$ cat src/rtl/acc_pkg.sv
// rtl/acc_pkg.sv - shared state encoding and default widths for the acc_feeder / acc_core pair
package acc_pkg;

    // Default widths shared with acc_core so both ends of the number stream agree.
    localparam int ACC_IN_DATA_WIDTH = 8;
    localparam int ACC_DWIDTH        = 16;

    typedef enum logic [2:0] {
        ST_IDLE  = 3'd0,
        ST_PRE   = 3'd1,
        ST_FEED  = 3'd2,
        ST_DRAIN = 3'd3,
        ST_WAIT  = 3'd4,
        ST_DONE  = 3'd5
    } state_t;

endpackage

$ cat src/rtl/acc_expect.sv
// rtl/acc_expect.sv - running expected-sum register for the number stream
//
// Ports:
//   clk, rst_n : clock, asynchronous active-low reset
//   clr        : zero the sum (wins over en)
//   en         : add zero-extended data into the sum this cycle
//   data       : number being accumulated
//   sum        : DWIDTH-bit running sum, wraps mod 2^DWIDTH
module acc_expect
    import acc_pkg::*;
#(
    parameter int DATA_WIDTH = ACC_IN_DATA_WIDTH,
    parameter int DWIDTH     = ACC_DWIDTH
) (
    input  logic                  clk,
    input  logic                  rst_n,
    input  logic                  clr,
    input  logic                  en,
    input  logic [DATA_WIDTH-1:0] data,
    output logic [DWIDTH-1:0]     sum
);

    always_ff @(posedge clk or negedge rst_n) begin
        if (!rst_n) begin
            sum <= '0;
        end else if (clr) begin
            sum <= '0;
        end else if (en) begin
            sum <= sum + DWIDTH'(data);
        end
    end

endmodule

$ cat src/rtl/acc_feeder.sv
// rtl/acc_feeder.sv - stimulus producer and result checker in front of acc_core
//
// Ports:
//   clk, rst_n      : clock, asynchronous active-low reset
//   start_i         : start request, honoured only in IDLE
//   start_val_i     : first number of the sequence
//   count_i         : number of beats to send (0 allowed)
//   number_o        : data beat to acc_core
//   valid_o, run_o  : beat qualifier and run window to acc_core
//   core_valid_i    : acc_core result valid
//   core_result_i   : acc_core result
//   busy_o          : high outside IDLE
//   done_o          : one-cycle pulse at the end of every run
//   result_o        : captured core result
//   match_o         : captured result equalled the expected sum
//   timeout_o       : last run ended without a core result
module acc_feeder
    import acc_pkg::*;
#(
    parameter int IN_DATA_WIDTH = ACC_IN_DATA_WIDTH,
    parameter int DWIDTH        = ACC_DWIDTH,
    parameter int TIMEOUT       = 16
) (
    input  logic                     clk,
    input  logic                     rst_n,
    input  logic                     start_i,
    input  logic [IN_DATA_WIDTH-1:0] start_val_i,
    input  logic [IN_DATA_WIDTH-1:0] count_i,
    output logic [IN_DATA_WIDTH-1:0] number_o,
    output logic                     valid_o,
    output logic                     run_o,
    input  logic                     core_valid_i,
    input  logic [DWIDTH-1:0]        core_result_i,
    output logic                     busy_o,
    output logic                     done_o,
    output logic [DWIDTH-1:0]        result_o,
    output logic                     match_o,
    output logic                     timeout_o
);

    localparam int TW = (TIMEOUT > 2) ? $clog2(TIMEOUT) : 1;

    state_t                   state;
    logic [IN_DATA_WIDTH-1:0] beats;
    logic [TW-1:0]            wait_cnt;
    logic [DWIDTH-1:0]        expected;
    logic                     exp_clr;
    logic                     exp_en;

    // The sum is cleared on the accepted start and fed from the registered
    // number_o, so it tracks exactly the beats that reach the core.
    assign exp_clr = (state == ST_IDLE) && start_i;
    assign exp_en  = (state == ST_FEED);

    acc_expect #(
        .DATA_WIDTH (IN_DATA_WIDTH),
        .DWIDTH     (DWIDTH)
    ) u_expect (
        .clk   (clk),
        .rst_n (rst_n),
        .clr   (exp_clr),
        .en    (exp_en),
        .data  (number_o),
        .sum   (expected)
    );

    // Outputs are updated on the transition into a state so that they are
    // registered and line up with the state they belong to.
    always_ff @(posedge clk or negedge rst_n) begin
        if (!rst_n) begin
            state     <= ST_IDLE;
            beats     <= '0;
            wait_cnt  <= '0;
            number_o  <= '0;
            valid_o   <= 1'b0;
            run_o     <= 1'b0;
            busy_o    <= 1'b0;
            done_o    <= 1'b0;
            result_o  <= '0;
            match_o   <= 1'b0;
            timeout_o <= 1'b0;
        end else begin
            done_o <= 1'b0;
            case (state)
                ST_IDLE: begin
                    if (start_i) begin
                        number_o <= start_val_i;
                        beats    <= count_i;
                        run_o    <= 1'b1;
                        busy_o   <= 1'b1;
                        state    <= ST_PRE;
                    end
                end
                ST_PRE: begin
                    if (beats != '0) begin
                        valid_o <= 1'b1;
                        state   <= ST_FEED;
                    end else begin
                        state   <= ST_DRAIN;
                    end
                end
                ST_FEED: begin
                    // number_o is left on the last beat so DRAIN holds it.
                    if (beats == IN_DATA_WIDTH'(1)) begin
                        valid_o <= 1'b0;
                        state   <= ST_DRAIN;
                    end else begin
                        number_o <= number_o + 1'b1;
                        beats    <= beats - 1'b1;
                    end
                end
                ST_DRAIN: begin
                    run_o    <= 1'b0;
                    wait_cnt <= '0;
                    state    <= ST_WAIT;
                end
                ST_WAIT: begin
                    if (core_valid_i) begin
                        result_o  <= core_result_i;
                        match_o   <= (core_result_i == expected);
                        timeout_o <= 1'b0;
                        done_o    <= 1'b1;
                        state     <= ST_DONE;
                    end else if (wait_cnt == TW'(TIMEOUT - 1)) begin
                        timeout_o <= 1'b1;
                        match_o   <= 1'b0;
                        done_o    <= 1'b1;
                        state     <= ST_DONE;
                    end else begin
                        wait_cnt <= wait_cnt + 1'b1;
                    end
                end
                ST_DONE: begin
                    busy_o <= 1'b0;
                    state  <= ST_IDLE;
                end
                default: begin
                    state <= ST_IDLE;
                end
            endcase
        end
    end

endmodule
$ cat config.mk
export PLATFORM = ihp-sg13g2
export DESIGN_NAME = acc_feeder
export DESIGN_NICKNAME = d
export VERILOG_FILES = /design/src/rtl/acc_pkg.sv /design/src/rtl/acc_expect.sv /design/src/rtl/acc_feeder.sv
export SDC_FILE = /design/constraint.sdc
export NUM_CORES = 1
export LEC_CHECK = 0
export BUFFER_PORTS_ARGS = -buffer_cell sg13g2_buf_2
export CAP_MARGIN = 10
export CORE_MARGIN = 20
export CORE_UTILIZATION = 40
export CTS_BUF_LIST = sg13g2_buf_2 sg13g2_buf_4 sg13g2_buf_8
export CTS_CLUSTER_SIZE = 7
export DETAILED_ROUTE_END_ITERATION = 10
export MAX_ROUTING_LAYER = Metal4
export PLACE_DENSITY_LB_ADDON = 0.08
export RECOVER_POWER = 100
export SYNTH_ARGS = -nofsm -noshare
export SYNTH_HDL_FRONTEND = slang
export SYNTH_HIERARCHICAL = 1
export SYNTH_SLANG_ARGS = --single-unit
$ cat constraint.sdc
create_clock -name clk -period 1.9 [get_ports clk]
set_input_delay 0.19 -clock clk [delete_from_list [all_inputs] [get_ports clk]]
set_output_delay 0.19 -clock clk [all_outputs]
set_load 0.02 [all_outputs]
==> impl_metrics.env, run 1 <==
export IMPL_status="finished, violations left"
export IMPL_violations="fanout limit"
export IMPL_synth_seq_cells=61
export IMPL_hold_class="primary input to flip-flop"
export IMPL_routed_wl_mm=12.36
export IMPL_antenna_cells=0
export IMPL_overflow=0
export IMPL_cts_sinks=61
export IMPL_fin_util_pct=48.47
export IMPL_synth_seq_area_share_pct=46.03
export IMPL_root_buffer="buf_4"
export IMPL_dr_total_vias=2965
export IMPL_rsz0062_at_grt="false"
export IMPL_fin_crit_sh_pct=85.52
export IMPL_numCtsBuffers=17
export IMPL_grt_first_pass_wirelength_mm=19.72
export IMPL_hold_buffers=0
export IMPL_setup_viol=0
export IMPL_final_nets=532
export IMPL_ant_nets=0
export IMPL_netlist_instances=391
export IMPL_hold_violations=0
export IMPL_drc=0
export IMPL_tightest_slew_ns=0.2896
export IMPL_track_usage_pct=8.611
export IMPL_clk_latency_ns=0.33
export IMPL_dp_cells=477
export IMPL_critical_path_arrival_ns=1.84
export IMPL_drv_fanout=1
export IMPL_first_pass_iters=4
export IMPL_routabilityCongestion=0.6351
export IMPL_detail_route_wl_per_cell_um=24.86
export IMPL_dieArea_um2=28020
export IMPL_dp_slack_ns=0.2729
export IMPL_critPathKind="flip-flop to flip-flop"
export IMPL_die_w_um=167.4
export IMPL_syn_nets=427
export IMPL_finalPower_mw=5.812
export IMPL_finClkSkew_ns=0.002315
export IMPL_setup_tns_ns=0
export IMPL_synth_area_per_cell_um2=16.60
export IMPL_yosysUniqueCellTypes=34
export IMPL_tapCellCount=0
export IMPL_ios=66
export IMPL_period_needed_ns=1.625
export IMPL_cts_resized=0
export IMPL_critPathLaunchType="flip-flop"
export IMPL_synthesis_area_um2=6492
export IMPL_drive_above_1_share_pct=12.47
export IMPL_register_area_um2=2988
export IMPL_power_density_nw_per_um2=779.3
export IMPL_multi_input_comb_area_um2=3163
export IMPL_antenna_found_initial=0
export IMPL_reg2reg_to="u_expect/sum[12]$_DFFE_PN0P_"
export IMPL_core_area_um2=15390
export IMPL_rows=32
export IMPL_syn_to_final_growth_pct=14.87
export IMPL_setup_slack_ns=0.2752
export IMPL_io_buffers=65
export IMPL_startpoint="state[1]$_DFFE_PN0P_"
export IMPL_r2r_start="state[1]$_DFFE_PN0P_"
export IMPL_clockBufferDepth=2
export IMPL_cp_required_ns=2.11
export IMPL_cts_htree_levels=4
export IMPL_maxCapViolCount=0
export IMPL_reg2reg_setup_slack_ns=0.28
export IMPL_dp_hpwl_mm=9.850
export IMPL_r2r_cells=8
export IMPL_drtIter0Drc=134
export IMPL_critPathMaxFanout=8
export IMPL_grt_max_degree=17
export IMPL_vdd_drop_max_v=0.01090
export IMPL_slew_violations=0
export IMPL_yosysWarnings=4
export IMPL_max_freq_mhz=615.4
export IMPL_cts_tree="built"
export IMPL_p_leak_nw=524.2
export IMPL_cts_setup_buffers=0
export IMPL_fillCellCount=958
export IMPL_fin_cells=497
export IMPL_dieHeight_um=167.4
export IMPL_initial_core_util_pct=42.19
export IMPL_grt_pass1_vias=3123
export IMPL_via_per_inst=5.966
export IMPL_slew_headroom_pct=88.45
export IMPL_cts_clk_slew_worst_paths_ns=0.03
export IMPL_endpoint="u_expect/sum[12]$_DFFE_PN0P_"
export IMPL_endpoint_kind="flip-flop"
critical path, cell delays in order (launching register included):
cell	delay, ns
dfrbpq_1	0.27
nand2b_2	0.16
nand2b_2	0.21
inv_2	0.11
and2_1	0.17
nand2_1	0.07
a221oi_1	0.17
nand4_1	0.19
mux2_1	0.16
state kept, by name, indices dropped and copies added (netlist names):
register and flops:
match_o 1, u_expect/sum 16, number_o 8, state 3
done_o 1, wait_cnt 4, timeout_o 1, result_o 16
run_o 1, busy_o 1, beats 8, valid_o 1
synthesized netlist by cell type, drive strengths merged:
master	count	share of area, %
and3	6	1.2
xor2	3	0.67
or3	1	0.20
and4	5	1.1
inv	20	1.7
o21ai	38	5.3
mux2	30	8.4
xnor2	21	4.7
nand2	26	2.9
nor2	43	4.8
nand3	16	2.2
nand4	8	1.3
or4	1	0.22
a21oi	33	5.0
nor4	2	0.50
buf	14	3.4
a22oi	10	1.7
dfrbpq	61	46
or2	7	0.98
a21o	8	1.6
nor2b	11	1.5
nor3	11	1.9
a221oi	2	0.45
nand2b	8	1.4
and2	6	0.84
worst min path at each step:
stage | startpoint | depth (start not counted) | slack, ns | endpoint
final | start_val_i[0] | 3 | 0.05 | number_o[0]$_DFFE_PN0P_
after global placement | busy_o$_DFFE_PN0P_ | 2 | 0.29 | busy_o$_DFFE_PN0P_
after CTS | start_val_i[0] | 3 | 0.05 | number_o[0]$_DFFE_PN0P_
after detailed placement | busy_o$_DFFE_PN0P_ | 2 | 0.29 | busy_o$_DFFE_PN0P_
after global routing | core_result_i[8] | 2 | 0.04 | result_o[8]$_DFFE_PN0P_
after floorplan | beats[7]$_DFFE_PN0P_ | 2 | 0.28 | beats[7]$_DFFE_PN0P_
metal layers:
metal | up-vias | GRT usage [%] | routed length, µm
Metal3 | 33 | 10.90 | 6077
Metal2 | 1302 | 14.23 | 6107
Metal4 | 0 | 0 | 170
Metal5 | - | - | 0
Metal1 | 1630 | - | -
per-stage QoR:
step                cell area, µm²  hold slack [ns]
finish                        7457          0.05241
global route                  7457          0.03717
CTS                           7524          0.04607
detailed placement            7116           0.2943
global placement              7116           0.2927
floorplan                     6492           0.2803
where the power goes:
group          internal [mW]  total (mW)  switching (mW)
registers               2.44        2.75           0.313
clock network          0.637       0.998           0.360
logic                  0.864        2.06            1.20
cells by family after synthesis:
group	Yosys count	share of synthesized area, %
buffers and inverters	34	5.087
xor gates and xnor gates	24	5.366
AOI/OAI and AO/OA	91	14.03
and+or+nand+nor	151	21.10
muxes	30	8.385
DFF	61	46.03
cell type report:
type,instances,area share (%)
multi-input cells,296,42.41
flip-flops and latches,61,40.07
repair buffers,100,10.56
clock buffers,17,5.255
inverters,20,1.484
clock inverters,3,0.2190
cell usage in the layout, fill, tap and decap left out, types with 21 or more instances in the layout:
| master | count |
|---|---|
| a21oi_1 | 29 |
| buf_1 | 66 |
| buf_2 | 34 |
| dfrbpq_1 | 61 |
| inv_1 | 22 |
| mux2_1 | 30 |
| nand2_1 | 26 |
| nor2_1 | 43 |
| o21ai_1 | 38 |
| xnor2_1 | 21 |
(Power assumes the default switching activity.)
==> run 2: changes to the inputs <==
- CORE_UTILIZATION: 40 -> 55
==> impl_metrics.env, run 2 (synthesis results as in run 1) <==
export IMPL_setup_slack_ns=0.2705
export IMPL_clkPwrFrac_pct=17.3
export IMPL_critPathMaxFanout=8
export IMPL_track_usage_pct=11.02
export IMPL_antenna_cells=0
export IMPL_vdd_drop_max_v=0.01179
export IMPL_dr_total_vias=3065
export IMPL_dp_cells=475
export IMPL_critical_path_arrival_ns=1.84
export IMPL_tapCellCount=0
export IMPL_antenna_found_initial=0
export IMPL_status="finished, violations left"
export IMPL_maxCapViolCount=0
export IMPL_path_delay_family="simple AND/OR/NAND/NOR gates"
export IMPL_timing_hold_ws_ns=0.06196
export IMPL_reg2reg_to="u_expect/sum[12]$_DFFE_PN0P_"
export IMPL_critPathKind="flip-flop to flip-flop"
export IMPL_dp_hpwl_mm=9.787
export IMPL_sequentialPowerShare_pct=47.1
export IMPL_numCtsBuffers=17
export IMPL_final_common_cell="buf_1"
export IMPL_top_regs="result_o (16), u_expect/sum (16)"
export IMPL_slew_violations=0
export IMPL_fin_crit_sh_pct=85.76
export IMPL_endpoint="u_expect/sum[12]$_DFFE_PN0P_"
export IMPL_critPathLaunchType="flip-flop"
export IMPL_ios=66
export IMPL_drv_fanout=1
export IMPL_cts_resized=0
export IMPL_period_needed_ns=1.629
export IMPL_hold_violations=0
export IMPL_final_nets=530
export IMPL_power_frac_comb_pct=35.6
export IMPL_swShare_pct=32.71
export IMPL_fin_util_pct=64.78
export IMPL_worstPathCellList="nand2b_2 > nand2b_2 > inv_2 > and2_1 > nand2_1 > a221oi_1 > nand4_1 > mux2_1"
export IMPL_cts_sinks=61
export IMPL_hold_class="primary input to flip-flop"
export IMPL_via_per_inst=6.192
export IMPL_slew_headroom_pct=89.55
export IMPL_cts_htree_levels=4
export IMPL_switchingPower_mw=1.913
export IMPL_clockBufferDepth=2
export IMPL_detail_route_wl_per_cell_um=25.01
export IMPL_rows=28
export IMPL_setup_viol=0
export IMPL_cp_depth=8
export IMPL_hold_buffers=0
export IMPL_p_int_mw=3.936
export IMPL_stdcell_area_um2=7437
export IMPL_routed_wl_mm=12.38
export IMPL_overflow=0
export IMPL_dieArea_um2=22100
export IMPL_cp_buffers_inverters=1
export IMPL_die_w_um=148.6
export IMPL_dieHeight_um=148.6
export IMPL_cts_setup_buffers=0
export IMPL_hold_path_startpoint="core_result_i[7]"
export IMPL_grt_first_pass_wirelength_mm=19.71
export IMPL_rsz0062_at_grt="false"
export IMPL_finClkSkew_ns=0.003726
export IMPL_root_buffer="buf_4"
export IMPL_max_freq_mhz=613.7
export IMPL_startpoint="state[1]$_DFFE_PN0P_"
export IMPL_p_leak_nw=290.8
export IMPL_first_pass_iters=4
export IMPL_syn_to_final_growth_pct=14.56
export IMPL_finalPower_mw=5.849
export IMPL_cts_clk_slew_worst_paths_ns=0.03
export IMPL_drtIter0Drc=192
export IMPL_cp_required_ns=2.11
export IMPL_power_density_nw_per_um2=786.5
export IMPL_core_area_um2=11480
export IMPL_endpoint_kind="flip-flop"
export IMPL_r2r_cells=8
export IMPL_ant_nets=0
export IMPL_layout_common_cells="buf_1 (64), dfrbpq_1 (61), nor2_1 (43)"
export IMPL_clk_latency_ns=0.33
export IMPL_dp_slack_ns=0.3069
export IMPL_drc=0
export IMPL_tightest_slew_ns=0.2621
export IMPL_crit_top_cell="nand2b_2"
export IMPL_place_area_um2=7102
export IMPL_initial_core_util_pct=56.54
export IMPL_violations="fanout limit"
export IMPL_cp_slowest_cell="dfrbpq_1"
export IMPL_io_buffers=65
export IMPL_grt_pass1_vias=3109
export IMPL_grt_max_degree=17
export IMPL_drive_above_1_share_pct=12.32
export IMPL_reg2reg_setup_slack_ns=0.27
export IMPL_critical_path_max_stage_delay_ns=0.27
export IMPL_routabilityCongestion=0.6187
export IMPL_setup_tns_ns=0
export IMPL_cts_tree="built"
export IMPL_r2r_start="state[1]$_DFFE_PN0P_"
export IMPL_fin_cells=495
==> run 2: changes by cell type in the layout (fill, tap and decap cells not counted), sizes merged <==
cell  change
buf       -2
==> run 2: layer usage <==
| layer | routed length [µm] | track usage, % |
|---|---|---|
| Metal2 | 6545 | 20.17 |
| Metal3 | 5611 | 12.43 |
| Metal4 | 225 | 0 |
| Metal5 | 0 | - |
==> run 2: final cells by class <==
class / instances / area (µm²)
repair buffers: 98 / 772.9
fillers: 605 / 4044
flip-flops and latches: 61 / 2988
multi-input cells: 296 / 3157
inverters: 20 / 110.7
clock buffers: 17 / 391.9
clock inverters: 3 / 16.33
==> run 2: worst reg2reg max path: cells and delay by family (launching register included) <==
family	cells	stage delay, ns
and+or+nand+nor	5	0.80
AOI/OAI and AO/OA	1	0.19
buffers and inverters	1	0.10
muxes	1	0.16
DFF	1	0.27
==> run 2: how the worst min path moves through the flow <==
| stage | end | cells past startpoint |
|---|---|---|
| 2_1_floorplan | beats[7]$_DFFE_PN0P_ | 2 |
| 3_3_place_gp | busy_o$_DFFE_PN0P_ | 2 |
| 3_5_place_dp | run_o$_DFFE_PN0P_ | 2 |
| 4_1_cts | result_o[7]$_DFFE_PN0P_ | 2 |
| 5_1_grt | result_o[7]$_DFFE_PN0P_ | 2 |
| 6_report | result_o[7]$_DFFE_PN0P_ | 2 |
==> run 2: power by group through the flow <==
| stage | clock network (mW) | logic (mW) | registers (mW) |
|---|---|---|---|
| finish | 1.01 | 2.08 | 2.76 |
| global route | 1.08 | 2.31 | 2.81 |
| CTS | 1.03 | 2.15 | 2.77 |
| detailed placement | 0 | 2.13 | 2.79 |
| global placement | 0 | 2.08 | 2.77 |
| floorplan | 0 | 1.53 | 2.86 |
==> run 3: changes to the inputs <==
- clock period: 1.9 -> 1.96 ns (I/O delays scaled with it)
==> impl_metrics.env, run 3 (synthesis results as in run 1) <==
export IMPL_status="finished, violations left"
export IMPL_violations="fanout limit"
export IMPL_drc=0
export IMPL_routabilityCongestion=0.6130
export IMPL_root_buffer="buf_4"
export IMPL_cts_tree="built"
export IMPL_slew_violations=0
export IMPL_critPathMaxFanout=8
export IMPL_cts_clk_slew_worst_paths_ns=0.03
export IMPL_initial_core_util_pct=56.54
export IMPL_dieHeight_um=148.6
export IMPL_tightest_slew_ns=0.2751
export IMPL_dieArea_um2=22100
export IMPL_ios=66
export IMPL_cts_sinks=61
export IMPL_setup_tns_ns=0
export IMPL_grt_first_pass_wirelength_mm=19.67
export IMPL_maxCapViolCount=0
export IMPL_final_nets=531
export IMPL_routed_wl_mm=12.26
export IMPL_critPathLaunchType="flip-flop"
export IMPL_metal2Wirelength_mm=6.370
export IMPL_critPathKind="flip-flop to flip-flop"
export IMPL_cts_htree_levels=4
export IMPL_endpoint="u_expect/sum[12]$_DFFE_PN0P_"
export IMPL_grt_pass1_vias=3189
export IMPL_startpoint="state[1]$_DFFE_PN0P_"
export IMPL_period_needed_ns=1.588
export IMPL_endpoint_kind="flip-flop"
export IMPL_critical_path_arrival_ns=1.80
export IMPL_hold_class="primary input to flip-flop"
export IMPL_grt_max_degree=17
export IMPL_timing_hold_ws_ns=0.05676
export IMPL_rsz0062_at_grt="false"
export IMPL_layout_common_cells="buf_1 (65), dfrbpq_1 (61), nor2_1 (43)"
export IMPL_cts_resized=0
export IMPL_clockBufferDepth=2
export IMPL_dp_cells=476
export IMPL_slew_headroom_pct=89.03
export IMPL_syn_to_final_growth_pct=14.56
export IMPL_drv_fanout=1
export IMPL_reg2reg_setup_slack_ns=0.37
export IMPL_numCtsBuffers=17
export IMPL_antenna_found_initial=0
export IMPL_overflow=0
export IMPL_r2r_start="state[1]$_DFFE_PN0P_"
export IMPL_rows=28
export IMPL_top_regs="result_o (16), u_expect/sum (16)"
export IMPL_core_area_um2=11480
export IMPL_setup_viol=0
export IMPL_finClkSkew_ns=0.003070
export IMPL_io_buffers=65
export IMPL_wl_metal4_um=211
export IMPL_via_per_inst=6.143
export IMPL_track_usage_pct=10.88
export IMPL_drive_above_1_share_pct=12.10
export IMPL_cp_required_ns=2.17
export IMPL_max_freq_mhz=629.8
export IMPL_detail_route_wl_per_cell_um=24.71
export IMPL_fin_crit_sh_pct=81.00
export IMPL_first_pass_iters=4
export IMPL_die_w_um=148.6
export IMPL_hold_buffers=0
export IMPL_fin_cells=496
export IMPL_dp_hpwl_mm=9.535
export IMPL_reg2reg_to="u_expect/sum[12]$_DFFE_PN0P_"
export IMPL_final_common_cell="buf_1"
export IMPL_wl_metal3_mm=5.674
export IMPL_p_leak_nw=289.2
export IMPL_vdd_drop_max_v=0.006355
export IMPL_cts_setup_buffers=0
export IMPL_ant_nets=0
export IMPL_clk_latency_ns=0.33
export IMPL_tapCellCount=0
export IMPL_dr_total_vias=3047
export IMPL_antenna_cells=0
export IMPL_hold_violations=0
export IMPL_drtIter0Drc=172
export IMPL_r2r_cells=8
export IMPL_power_density_nw_per_um2=760.8
==> run 3: critical path, cell delays in order (launching register included) <==
cell and delay (ns):
dfrbpq_1 0.25, nand2b_1 0.21, nand2b_2 0.17, inv_2 0.07, and2_1 0.16, nand2_1 0.08, a221oi_1 0.19, nand4_1 0.18
mux2_1 0.16
==> run 3: routing by layer <==
metal	part of all wire, %	vias up	global-route usage (%)
Metal1	-	1625	-
Metal2	52	1376	19.24
Metal3	46	46	12.78
Metal4	1.7	0	0
Metal5	0	-	-
==> run 3: cell type report <==
class | count | area, µm²
Clock buffer | 17 | 391.9
Multi-Input combinational cell | 296 | 3150
Clock inverter | 3 | 16.33
Inverter | 20 | 110.7
Fill cell | 612 | 4044
Sequential cell | 61 | 2988
Timing Repair Buffer | 99 | 780.2
==> run 3: worst min-delay path by stage <==
stage                     depth (start not counted)  slack (ns)                 start                      end
after floorplan                                   2        0.28  beats[7]$_DFFE_PN0P_     beats[7]$_DFFE_PN0P_
after global placement                            2        0.29   match_o$_DFFE_PN0P_      match_o$_DFFE_PN0P_
after detailed placement                          2        0.30  beats[7]$_DFFE_PN0P_     beats[7]$_DFFE_PN0P_
after CTS                                         3        0.05        start_val_i[0]  number_o[0]$_DFFE_PN0P_
after global routing                              2        0.04      core_result_i[1]  result_o[1]$_DFFE_PN0P_
final                                             3        0.06        start_val_i[0]  number_o[0]$_DFFE_PN0P_
==> run 3: through the flow <==
stage / power [mW] / instance area [µm²] / util, % / setup WS, ns
global route: 6.003 / 7437 / 64.78 / 0.2292
finish: 5.658 / 7437 / 64.78 / 0.3723
detailed placement: 4.764 / 7111 / 61.93 / 0.4661
global placement: 4.718 / 7111 / 61.93 / 0.5154
CTS: 5.754 / 7519 / 65.49 / 0.4515
floorplan: 4.254 / 6492 / - / 0.4320
==> run 3: power by group <==
group / switching (mW) / total, mW / internal (mW)
sequential: 0.307 / 2.67 / 2.36
clock: 0.350 / 0.969 / 0.618
combinational: 1.18 / 2.02 / 0.838
